## config.mk

```make
export PLATFORM = asap7
export DESIGN_NAME = wc_tile_buffer
export DESIGN_NICKNAME = d
export VERILOG_FILES = /design/src/rtl/wc_pkg.sv /design/src/rtl/wc_win_shift.sv /design/src/rtl/wc_tile_buffer.sv
export SDC_FILE = /design/constraint.sdc
export NUM_CORES = 1
export LEC_CHECK = 0
export BUFFER_PORTS_ARGS = -buffer_cell BUFx2_ASAP7_75t_R
export CAP_MARGIN = 20
export CORE_MARGIN = 0.75
export CORE_UTILIZATION = 55
export CORNER = TC
export CTS_BUF_LIST = BUFx8_ASAP7_75t_R
export CTS_CLUSTER_DIAMETER = 5
export DETAILED_ROUTE_END_ITERATION = 12
export MAX_ROUTING_LAYER = M5
export PLACE_DENSITY = 0.79
export SYNTH_ARGS = -nofsm -noshare
export SYNTH_HDL_FRONTEND = slang
export SYNTH_SLANG_ARGS = --single-unit
```

## constraint.sdc

```tcl
# times in ps, capacitances in fF
create_clock -name clk -period 490 [get_ports clk]
set_input_delay 98 -clock clk [delete_from_list [all_inputs] [get_ports clk]]
set_output_delay 98 -clock clk [all_outputs]
set_load 1 [all_outputs]
```

## src/rtl/wc_pkg.sv

```systemverilog
// Shared constants and state encoding for the Winograd F(3,3) core and its input stage.
package wc_pkg;

  localparam int unsigned WC_DW   = 10;
  localparam int unsigned WC_TILE = 5;
  localparam int unsigned WC_M    = 3;
  localparam int unsigned WC_OVL  = 2;

  typedef enum logic [1:0] {
    FILL = 2'd0,
    EMIT = 2'd1,
    PAD  = 2'd2
  } wc_state_e;

endpackage

```

## src/rtl/wc_win_shift.sv

```systemverilog
// Sliding sample window: entry 0 (LSB slice) is the oldest, new samples enter at the top entry.
module wc_win_shift
  import wc_pkg::*;
#(
  parameter int unsigned DW   = WC_DW,
  parameter int unsigned TILE = WC_TILE
) (
  input  logic               clk_i,
  input  logic               rst_ni,
  input  logic               shift_en_i,
  input  logic               zero_fill_i,
  input  logic [DW-1:0]      data_i,
  output logic [DW*TILE-1:0] win_o
);

  logic [DW*TILE-1:0] win_q, win_d;
  logic [DW-1:0]      shift_in;

  assign shift_in = zero_fill_i ? '0 : data_i;

  always_comb begin
    win_d = win_q;
    if (shift_en_i) begin
      win_d = {shift_in, win_q[DW*TILE-1:DW]};
    end
  end

  always_ff @(posedge clk_i) begin
    if (!rst_ni) begin
      win_q <= '0;
    end else begin
      win_q <= win_d;
    end
  end

  assign win_o = win_q;

endmodule

```

## src/rtl/wc_tile_buffer.sv

```systemverilog
// Serial-to-tile input stage for WC: builds overlapping 5-sample tiles (stride 3) per row.
// Optional build macro WC_TILE_ZERO_PAD_EN zero-pads a partial final tile instead of dropping it.
module wc_tile_buffer
  import wc_pkg::*;
#(
  parameter int unsigned DW   = WC_DW,
  parameter int unsigned TILE = WC_TILE,
  parameter int unsigned M    = WC_M
) (
  input  logic               clk,
  input  logic               rst,
  input  logic               in_valid,
  output logic               in_ready,
  input  logic [DW-1:0]      in_data,
  input  logic               in_last,
  output logic               tile_valid,
  input  logic               tile_ready,
  output logic [DW*TILE-1:0] tile_data,
  output logic               tile_last
);

  localparam int unsigned   FW       = $clog2(TILE + 1);
  localparam logic [FW-1:0] FillFull = FW'(TILE);
  localparam logic [FW-1:0] FillOvl  = FW'(TILE - M);
  localparam logic [FW-1:0] FillOne  = FW'(1);

  wc_state_e state_q, state_d;

  logic [FW-1:0]      fill_q, fill_d;
  logic               row_end_q, row_end_d;
  logic               tile_valid_q;
  logic               tile_last_q;
  logic [DW*TILE-1:0] tile_data_q;

  logic               slot_free;
  logic               accept;
  logic               emit;
  logic               zero_fill;
  logic               shift_en;
  logic               partial;
  logic [DW*TILE-1:0] win;

  assign slot_free = !tile_valid_q || tile_ready;
  assign accept    = in_valid && in_ready;
  assign shift_en  = accept || zero_fill;

  wc_win_shift #(
    .DW  (DW),
    .TILE(TILE)
  ) u_win (
    .clk_i      (clk),
    .rst_ni     (rst),
    .shift_en_i (shift_en),
    .zero_fill_i(zero_fill),
    .data_i     (in_data),
    .win_o      (win)
  );

  // State register
  always_ff @(posedge clk) begin
    if (!rst) begin
      state_q <= FILL;
    end else begin
      state_q <= state_d;
    end
  end

  // Next state, fill count and row-end tracking
  always_comb begin
    state_d   = state_q;
    fill_d    = fill_q;
    row_end_d = row_end_q;
    partial   = 1'b0;
    unique case (state_q)
      FILL: begin
        if (accept) begin
          fill_d    = fill_q + FillOne;
          row_end_d = in_last;
          if (fill_d == FillFull) begin
            state_d = EMIT;
          end else begin
            partial = in_last;
          end
        end
      end
      EMIT: begin
        if (slot_free) begin
          if (row_end_q) begin
            state_d   = FILL;
            fill_d    = '0;
            row_end_d = 1'b0;
          end else begin
            // Overlap stays in the window; a concurrent accept extends it by one.
            state_d = FILL;
            fill_d  = accept ? FillOvl + FillOne : FillOvl;
            if (accept) begin
              row_end_d = in_last;
              if (fill_d == FillFull) begin
                state_d = EMIT;
              end else begin
                partial = in_last;
              end
            end
          end
        end
      end
      PAD: begin
        fill_d = fill_q + FillOne;
        if (fill_d == FillFull) begin
          state_d = EMIT;
        end
      end
      default: begin
        state_d = FILL;
      end
    endcase

    if (partial) begin
`ifdef WC_TILE_ZERO_PAD_EN
      state_d = PAD;
`else
      state_d   = FILL;
      fill_d    = '0;
      row_end_d = 1'b0;
`endif
    end
  end

  // Handshake and datapath control
  always_comb begin
    in_ready  = 1'b0;
    emit      = 1'b0;
    zero_fill = 1'b0;
    unique case (state_q)
      FILL: begin
        in_ready = rst;
      end
      EMIT: begin
        in_ready = rst && slot_free && !row_end_q;
        emit     = slot_free;
      end
      PAD: begin
        zero_fill = 1'b1;
      end
      default: begin
        in_ready = 1'b0;
      end
    endcase
  end

  always_ff @(posedge clk) begin
    if (!rst) begin
      fill_q       <= '0;
      row_end_q    <= 1'b0;
      tile_valid_q <= 1'b0;
      tile_last_q  <= 1'b0;
      tile_data_q  <= '0;
    end else begin
      fill_q    <= fill_d;
      row_end_q <= row_end_d;
      // The window register still holds the pre-shift tile during a concurrent accept.
      if (emit) begin
        tile_valid_q <= 1'b1;
        tile_data_q  <= win;
        tile_last_q  <= row_end_q;
      end else if (tile_ready) begin
        tile_valid_q <= 1'b0;
      end
    end
  end

  assign tile_valid = tile_valid_q;
  assign tile_data  = tile_data_q;
  assign tile_last  = tile_last_q;

endmodule

```

==> reports/qor.csv, run 1 <==
stage,metric,value,unit
run_status,status,finished clean,
sta,"Slew Viols, Final",0,
routing,Initial DRC Count,160,
logic_synthesis,synthesized instance count,472,
clock_network,TritonCTS Sinks,107,
worst_setup_path,critical path type,flop to flop,
worst_setup_path,CP required,534,ps
power,leak pwr,67.10,nW
worst_setup_path,Critical Path Start,state_q[0],
floorplan,core area,111.5,um^2
worst_setup_path,CP Max Fanout,41,
worst_setup_path,CP max stage cell,DFFHQNx1,
logic_synthesis,ys async rst share,0,
worst_setup_path,Startpoint Class,flop,
logic_synthesis,Yosys cell types,21,
floorplan,Die ar.,147.4,um^2
sta,RSZ-0062 raised after global routing,no,
finish,area growth from synthesis to layout,10.93,%
routing,Detailed Routing Iterations Pass 1,4,
worst_setup_path,Critical Path End,tile_last,
logic_synthesis,syn_nets,487,
placed_design,Area after DPL,66.85,um^2
logic_synthesis,Post-Syn Area per Cell,0.1319,um^2
floorplan,row count,39,
clock_network,CTS tree,built,
grt,first-pass GRT wire length,1674,um
run,max cap viols,0,
placed_design,port bufs,67,
worst_setup_path,"Top cell by count, worst path",OA21x2,
sta,Worst-Margin Slew,224.5,ps
routing,Vias/cell,6.692,
power,pwr dens,6810,mW/mm^2
routing,Routed Antenna Nets,0,
logic_synthesis,Syn Std Cell Area,62.27,um^2
logic_synthesis,Main synth FF type,DFFHQNx1,
floorplan,Die X,12.14,um
worst_setup_path,reg-to-reg critical path startpoint,state_q[0],
routing,M2 wire length,425,um
sta,minimum clock period,329.1,ps
routing,final wirelength,1008,um
sta,final setup violation count,0,
finish,Ant. Diodes,0,
routing,uppermost layer routed,M5,
logic_synthesis,synth warn,1,
sta,Final Hold Viols,0,
worst_setup_path,CP arrival,374,ps
sta,final setup TNS,0,ps
finish,fin area,69.08,um^2
routing,M4 WL post-DR,58,um
placed_design,DP Cell Count,585,
clock_network,clock root cell,BUFx8,
routing,routed via count,4015,
grt,vias in the first global route,3776,
worst_setup_path,crit path cell chain,"INVx1, BUFx3, AND2x2, OA21x2, OA21x2",
finish,Nets,533,
sta,max frequency,3039,MHz
worst_setup_path,reg-to-reg critical path endpoint,tile_last,
routing,Wirelength per Cell,1.680,um
power,Power Total,0.0004704,W
clock_network,CTS-repair resized insts,0,
sta,Worst slew margin,0.2986,
grt,GRT Overall Usage,0.1104,
clock_network,CTS buffer count,9,
worst_setup_path,R2R cell count,5,
routing,DR DRC count,0,
placed_design,hpwl dp,652.1,um
sta,Final period util,0.6716,
grt,largest net degree at the start of global routing,105,
clock_network,Post-CTS Setup Inserts,0,
placed_design,Place WS,139.4,ps
floorplan,Top Ports,68,
floorplan,initial core utilization,0.5587,
clock_network,Clock Tree Buf Depth,2,
worst_setup_path,crit end category,flop,
worst_setup_path,Max stage delay on crit path,91,ps
finish,post-route insts no fill,600,
clock_network,"Reg clk slew, reported paths",20,ps
sta,PnR worst setup slack,160.9,ps
logic_synthesis,"flops & latches, synth",107,
sta,clk_skew,3.350,ps
clock_network,H-tree level count,3,
floorplan,height of the chip,12.14,um
logic_synthesis,post-synthesis sequential area ratio,0.5011,
clock_network,Hold Buf Count CTS,0,
worst_setup_path,R2R Setup Slk,161,ps
clock_network,"Clk Latency, worst-skew pair",55,ps
routing,M3 wire length,491,um
power,peak supply drop,0.003283,V
worst_hold_path,Min-Delay Path Class,input port to flop,
finish,fraction of layout instances using a drive strength above 1,0.3889,
grt,total congestion overflow,0,
placed_design,global placement routability congestion,0.5650,
[through the flow]
stage / hold WS (ps) / util
6_report: 72.89 / 0.6198
3_5_place_dp: 75.74 / 0.5998
2_1_floorplan: 73.54 / -
4_1_cts: 72.47 / 0.6198
3_3_place_gp: 75.51 / 0.5998
5_1_grt: 70.95 / 0.6198
[worst min-delay path by stage]
stage            startpoint              end  slack [ps]  cells after the start
6_report         in_data[8]  u_win.win_o[48]          73                      2
5_1_grt          in_data[1]  u_win.win_o[41]          71                      2
4_1_cts          in_data[4]  u_win.win_o[44]          72                      2
3_5_place_dp   tile_data[3]     tile_data[3]          76                      2
3_3_place_gp   tile_data[5]     tile_data[5]          76                      2
2_1_floorplan     row_end_q        tile_last          74                      2
[state kept, by name, summed over array words and instances (netlist names)]
signal / cells
tile_valid: 1
u_win.win_o: 50
tile_last: 1
tile_data: 50
state_q: 1
row_end_q: 1
fill_q: 3
[cells in the mapped netlist, types with 3 or more instances]
master | n | share of area
DFFHQNx1 | 107 | 0.50
OA211x2 | 100 | 0.19
INVx1 | 96 | 0.067
NAND2x1 | 62 | 0.087
AO21x1 | 36 | 0.051
BUFx2 | 31 | 0.036
OA21x2 | 8 | 0.013
BUFx6f | 5 | 0.012
OR3x1 | 5 | 0.0070
AND2x2 | 4 | 0.0056
AND3x1 | 4 | 0.0056
NOR2x1 | 3 | 0.0042
[power by group]
part           switching [W]  internal [W]  total [W]
clock              0.0000847     0.0000796   0.000164
sequential        0.00000599      0.000268   0.000274
combinational      0.0000167     0.0000157  0.0000325
[layer usage]
layer | global-route usage | up-vias
M5 | 0.03148 | 0
M1 | - | 1647
M6 | - | 0
M4 | 0.02151 | 41
M7 | - | -
M3 | 0.1608 | 160
M2 | 0.2020 | 2167
[cell families (layout without fill, tap and decap cells)]
kind of cell	count (synthesis)	in the layout	share of synthesized area
buffers and inverters	133	183	0.1168
and+or+nand+nor	81	81	0.1152
DFF	107	107	0.5011
xor gates and xnor gates	1	1	0.002576
AOI/OAI and AO/OA	150	150	0.2643
[layout by cell type (no fill, tap or decap), types with 2 or more instances in the layout]
cell,netlist,routed
INVx4,0,2
AO21x1,36,36
AO32x1,2,2
NAND2x1,62,62
OA21x2,8,8
NOR2x1,3,3
BUFx2,31,67
AND3x1,4,4
BUFx3,1,4
BUFx8,0,11
OR3x1,5,5
INVx1,96,96
OAI21x1,2,2
OA211x2,100,100
DFFHQNx1,107,107
AND2x2,4,4
[final cells by class]
class / count / area, um^2
inverter: 96 / 4.199
clock buffer: 11 / 1.925
clock inverter: 4 / 0.3062
fill: 607 / 42.37
multi-input combinational: 232 / 23.79
tap: 78 / 2.274
timing repair buffer: 72 / 5.380
sequential: 107 / 31.20
[worst max-delay path, delay by kind of cell (launching register included)]
kind | cells | cell delay [ps]
AOI/OAI and AO/OA | 2 | 59
buffers and inverters | 2 | 91
and+or+nand+nor | 1 | 70
DFF | 1 | 91
No activity file was read; power rests on OpenSTA's default activity.
==> run 2, diff against run 1 <==
- CORE_UTILIZATION: 55 -> 53
- PLACE_DENSITY: 0.79 -> 0.8
- clock period: 490 -> 290 ps (I/O delays scaled with it)
==> run 2 against run 1 <==
  * Critical endpoint is now in_ready
  * Count of clock-buffer cells in the layout down 2
  * Combinational power increased by 69%
  * Power increased by 64%
  * Highest routed layer unchanged
  * Largest power group unchanged
  * Die area up 3.3%
==> reports/qor.csv, run 2 (synthesized netlist as in run 1, its figures left out) <==
stage,metric,value,unit
run_status,status,finished clean,
grt,largest net degree at the start of global routing,106,
sta,Final period util,0.9032,
run,max cap viols,0,
clock_network,Post-CTS Setup Inserts,0,
routing,Detailed Routing Iterations Pass 1,4,
finish,final core area utilization,0.6104,
sta,RSZ-0062 raised after global routing,no,
finish,area occupied by multi-input gates,23.79,um^2
sta,PnR worst setup slack,28.07,ps
clock_network,Hold Buf Count CTS,0,
sta,max frequency,3818,MHz
placed_design,port bufs,67,
floorplan,height of the chip,12.34,um
worst_setup_path,CP Max Fanout,4,
routing,Wirelength per Cell,1.709,um
grt,vias in the first global route,3870,
floorplan,row count,39,
grt,first-pass GRT wire length,1730,um
finish,"most common cell after layout, fill and taps aside",DFFHQNx1,
floorplan,Top Ports,68,
worst_setup_path,crit end category,primary output,
finish,Register Area,31.20,um^2
routing,Initial DRC Count,174,
finish,most frequent cells in the layout,"DFFHQNx1, OA211x2, INVx1",
sta,clk_skew,3.647,ps
power,peak supply drop,0.004902,V
power,leak pwr,68.02,nW
finish,area growth from synthesis to layout,11.47,%
worst_hold_path,Min-Delay Path Class,input port to flop,
routing,Routed Antenna Nets,0,
sta,Worst-Margin Slew,155.9,ps
floorplan,initial core utilization,0.5476,
worst_setup_path,CP arrival,204,ps
worst_setup_path,CP required,232,ps
clock_network,CTS tree,built,
clock_network,"Reg clk slew, reported paths",19,ps
finish,post-route insts no fill,604,
finish,number of fill cells in the layout,602,
routing,final wirelength,1032,um
routing,Vias/cell,6.697,
grt,total congestion overflow,0,
clock_network,CTS buffer count,9,
floorplan,Die ar.,152.3,um^2
routing,DR DRC count,0,
finish,Ant. Diodes,0,
clock_network,clock root cell,BUFx8,
routing,routed via count,4045,
finish,fraction of layout instances using a drive strength above 1,0.3916,
sta,minimum clock period,261.9,ps
finish,Nets,537,
worst_setup_path,Startpoint Class,flop,
floorplan,Die X,12.34,um
clock_network,CTS-repair resized insts,0,
clock_network,Clock Tree Buf Depth,2,
placed_design,Place WS,42.95,ps
clock_network,"Clk Latency, worst-skew pair",55,ps
placed_design,DP Cell Count,589,
grt,GRT Overall Usage,0.1118,
placed_design,global placement routability congestion,0.5487,
power,pwr dens,11120,mW/mm^2
sta,Final Hold Viols,0,
floorplan,core area,113.7,um^2
sta,final setup TNS,0,ps
placed_design,hpwl dp,705.1,um
sta,final setup violation count,0,
worst_setup_path,critical path type,flop to primary output,
sta,Worst slew margin,0.5129,
clock_network,TritonCTS Sinks,107,
clock_network,H-tree level count,3,
sta,"Slew Viols, Final",0,
==> run 2: final cells by class <==
| class | count | area share |
|---|---|---|
| clock buffer | 9 | 0.02268 |
| timing repair buffer | 76 | 0.08591 |
| tap | 78 | 0.03277 |
| multi-input combinational | 232 | 0.3428 |
| inverter | 96 | 0.06049 |
| sequential | 107 | 0.4495 |
| clock inverter | 6 | 0.005881 |
==> run 2: stage by stage <==
step / instance area [um^2] / total power, W / hold slack, ps
floorplan: 62.27 / 0.0005276 / 73.54
global placement: 67.43 / 0.0005330 / 75.68
detailed placement: 67.43 / 0.0005335 / 76.07
CTS: 69.42 / 0.0007745 / 32.79
global route: 69.42 / 0.0007899 / 29.47
finish: 69.42 / 0.0007722 / 32.53
==> run 2: power by group <==
part           leakage [nW]  switching (W)  internal [W]  total [W]
clock network          2.56       0.000142      0.000113   0.000255
registers              23.7      0.0000103      0.000452   0.000463
logic                  41.8      0.0000284     0.0000263  0.0000548
total                  68.0       0.000180      0.000592   0.000772
==> run 2: worst paths after layout <==
kind                     endpoint  slack [ps]         start  cells after the start
setup / recovery         in_ready          28    tile_valid                      3
hold / removal    u_win.win_o[42]          33    in_data[2]                      2
setup reg to reg  u_win.win_o[15]          51    tile_valid                      5
hold reg to reg      tile_data[8]          76  tile_data[8]                      2
==> run 2: metal layers <==
| layer | share of wire | wire length (um) | GRT usage | vias up |
|---|---|---|---|---|
| M1 | - | - | - | 1655 |
| M2 | 0.40 | 415 | 0.1936 | 2142 |
| M3 | 0.48 | 498 | 0.1732 | 206 |
| M5 | 0.033 | 34 | 0.02904 | 0 |
| M6 | 0 | 0 | - | 0 |
| M7 | 0 | 0 | - | - |
| M4 | 0.080 | 83 | 0.02329 | 42 |
==> run 2: critical path, stage by stage (launching register included) <==
cell and delay [ps]:
DFFHQNx1 64, OA21x2 37, OA21x2 28, BUFx2 20
==> run 3, diff against run 2 <==
- REMOVE_ABC_BUFFERS: unset -> 1
==> run 3 against run 2 <==
  * Final area grew 0.36%
  * Via count shrank 0.32%
  * Flip-flop and latch count is the same
  * Setup slack lost 11 ps
  * Power grew 1.7%
  * Non-clock buffer count grew 2
  * Register-to-register slack lost 7 ps
  * Die area is the same
  * Cell count grew 0.33%
  * Sequential share of layout area shrank 0.16 points
  * Maximum frequency shrank 4.0%
==> reports/qor.csv, run 3 (synthesized netlist as in run 1, its figures left out) <==
stage,metric,value,unit
run_status,status,finished clean,
floorplan,row count,39,
worst_hold_path,Hold Path Origin,in_data[5],
floorplan,Top Ports,68,
sta,max frequency,3664,MHz
finish,post-route insts no fill,606,
routing,Initial DRC Count,224,
routing,Vias/cell,6.653,
sta,Worst slew margin,0.5906,
routing,routed via count,4032,
clock_network,TritonCTS Sinks,107,
worst_setup_path,CP Max Fanout,7,
run,max cap viols,0,
floorplan,Die X,12.34,um
clock_network,"Reg clk slew, reported paths",21,ps
sta,minimum clock period,272.9,ps
placed_design,DP Cell Count,591,
grt,total congestion overflow,0,
worst_setup_path,R2R Setup Slk,44,ps
grt,vias in the first global route,3788,
sta,Final Hold Viols,0,
clock_network,CTS buffer count,9,
placed_design,port bufs,67,
sta,worst hold margin,32.38,ps
sta,final setup TNS,0,ps
power,Power Total,0.0007852,W
grt,first-pass GRT wire length,1662,um
worst_hold_path,Min-Delay Path Class,input port to flop,
worst_setup_path,crit end category,primary output,
worst_setup_path,Startpoint Class,flop,
floorplan,Die ar.,152.3,um^2
power,peak supply drop,0.005550,V
sta,Final period util,0.9412,
finish,most frequent cells in the layout,"DFFHQNx1, OA211x2, INVx1",
floorplan,initial core utilization,0.5476,
placed_design,Area after DPL,67.55,um^2
floorplan,height of the chip,12.34,um
placed_design,global placement routability congestion,0.5609,
worst_setup_path,critical path type,flop to primary output,
power,pwr dens,11270,mW/mm^2
sta,final setup violation count,0,
grt,GRT Overall Usage,0.1076,
worst_setup_path,reg-to-reg critical path startpoint,state_q[0],
finish,Nets,539,
power,leak pwr,68.36,nW
clock_network,H-tree level count,3,
clock_network,"Clk Latency, worst-skew pair",55,ps
routing,Wirelength per Cell,1.668,um
routing,Routed Antenna Nets,0,
worst_setup_path,CP arrival,215,ps
grt,largest net degree at the start of global routing,66,
routing,M4 WL post-DR,70,um
clock_network,clock root cell,BUFx8,
finish,"most common cell after layout, fill and taps aside",DFFHQNx1,
sta,"Slew Viols, Final",0,
routing,DR DRC count,0,
sta,RSZ-0062 raised after global routing,no,
routing,M3 wire length,475,um
floorplan,core area,113.7,um^2
routing,final wirelength,1011,um
placed_design,hpwl dp,656.2,um
clock_network,Clock Tree Buf Depth,2,
finish,number of fill cells in the layout,611,
finish,Ant. Diodes,0,
finish,area growth from synthesis to layout,11.87,%
clock_network,CTS-repair resized insts,0,
routing,M2 wire length,416,um
worst_setup_path,Critical Path Start,state_q[0],
finish,fin area,69.66,um^2
finish,fraction of layout instances using a drive strength above 1,0.3939,
clock_network,Hold Buf Count CTS,0,
sta,Worst-Margin Slew,131.0,ps
sta,clk_skew,3.632,ps
worst_setup_path,CP required,232,ps
routing,Detailed Routing Iterations Pass 1,4,
clock_network,CTS tree,built,
clock_network,Post-CTS Setup Inserts,0,
==> run 3: area by class of cell <==
type	instances	area (um^2)	area share
tap	78	2.274	0.03265
clock inverter	5	0.3645	0.005232
inverter	96	4.199	0.06028
timing repair buffer	78	6.080	0.08728
clock buffer	10	1.750	0.02512
multi-input combinational	232	23.79	0.3416
sequential	107	31.20	0.4479
==> run 3: power breakdown <==
| group | switching, W | internal (W) |
|---|---|---|
| Combinational | 0.0000280 | 0.0000264 |
| Sequential | 0.0000100 | 0.000452 |
| Clock | 0.000144 | 0.000125 |
==> run 3: worst paths after layout <==
check / to / depth (start not counted)
max: in_ready / 3
min: u_win.win_o[45] / 2
max reg2reg: tile_last / 4
min reg2reg: tile_data[12] / 2
==> run 3: layer usage <==
layer | GRT usage | share of wire | vias to the layer above
M2 | 0.1923 | 0.41 | 2131
M5 | 0.03260 | 0.048 | 0
M7 | - | 0 | -
M3 | 0.1596 | 0.47 | 194
M4 | 0.02091 | 0.069 | 48
M6 | - | 0 | 0
M1 | - | - | 1659
==> run 3: critical path, stage by stage (launching register included) <==
cell and delay, ps:
DFFHQNx1 75, BUFx3 37, OA21x2 27, BUFx2 20
==> run 3: metrics by stage <==
| stage | setup slack (ps) | util |
|---|---|---|
| finish | 17.06 | 0.6126 |
| global route | 11.10 | 0.6126 |
| CTS | 17.52 | 0.6126 |
| detailed placement | 40.11 | 0.5940 |
| global placement | 41.57 | 0.5940 |
| floorplan | -217.0 | - |
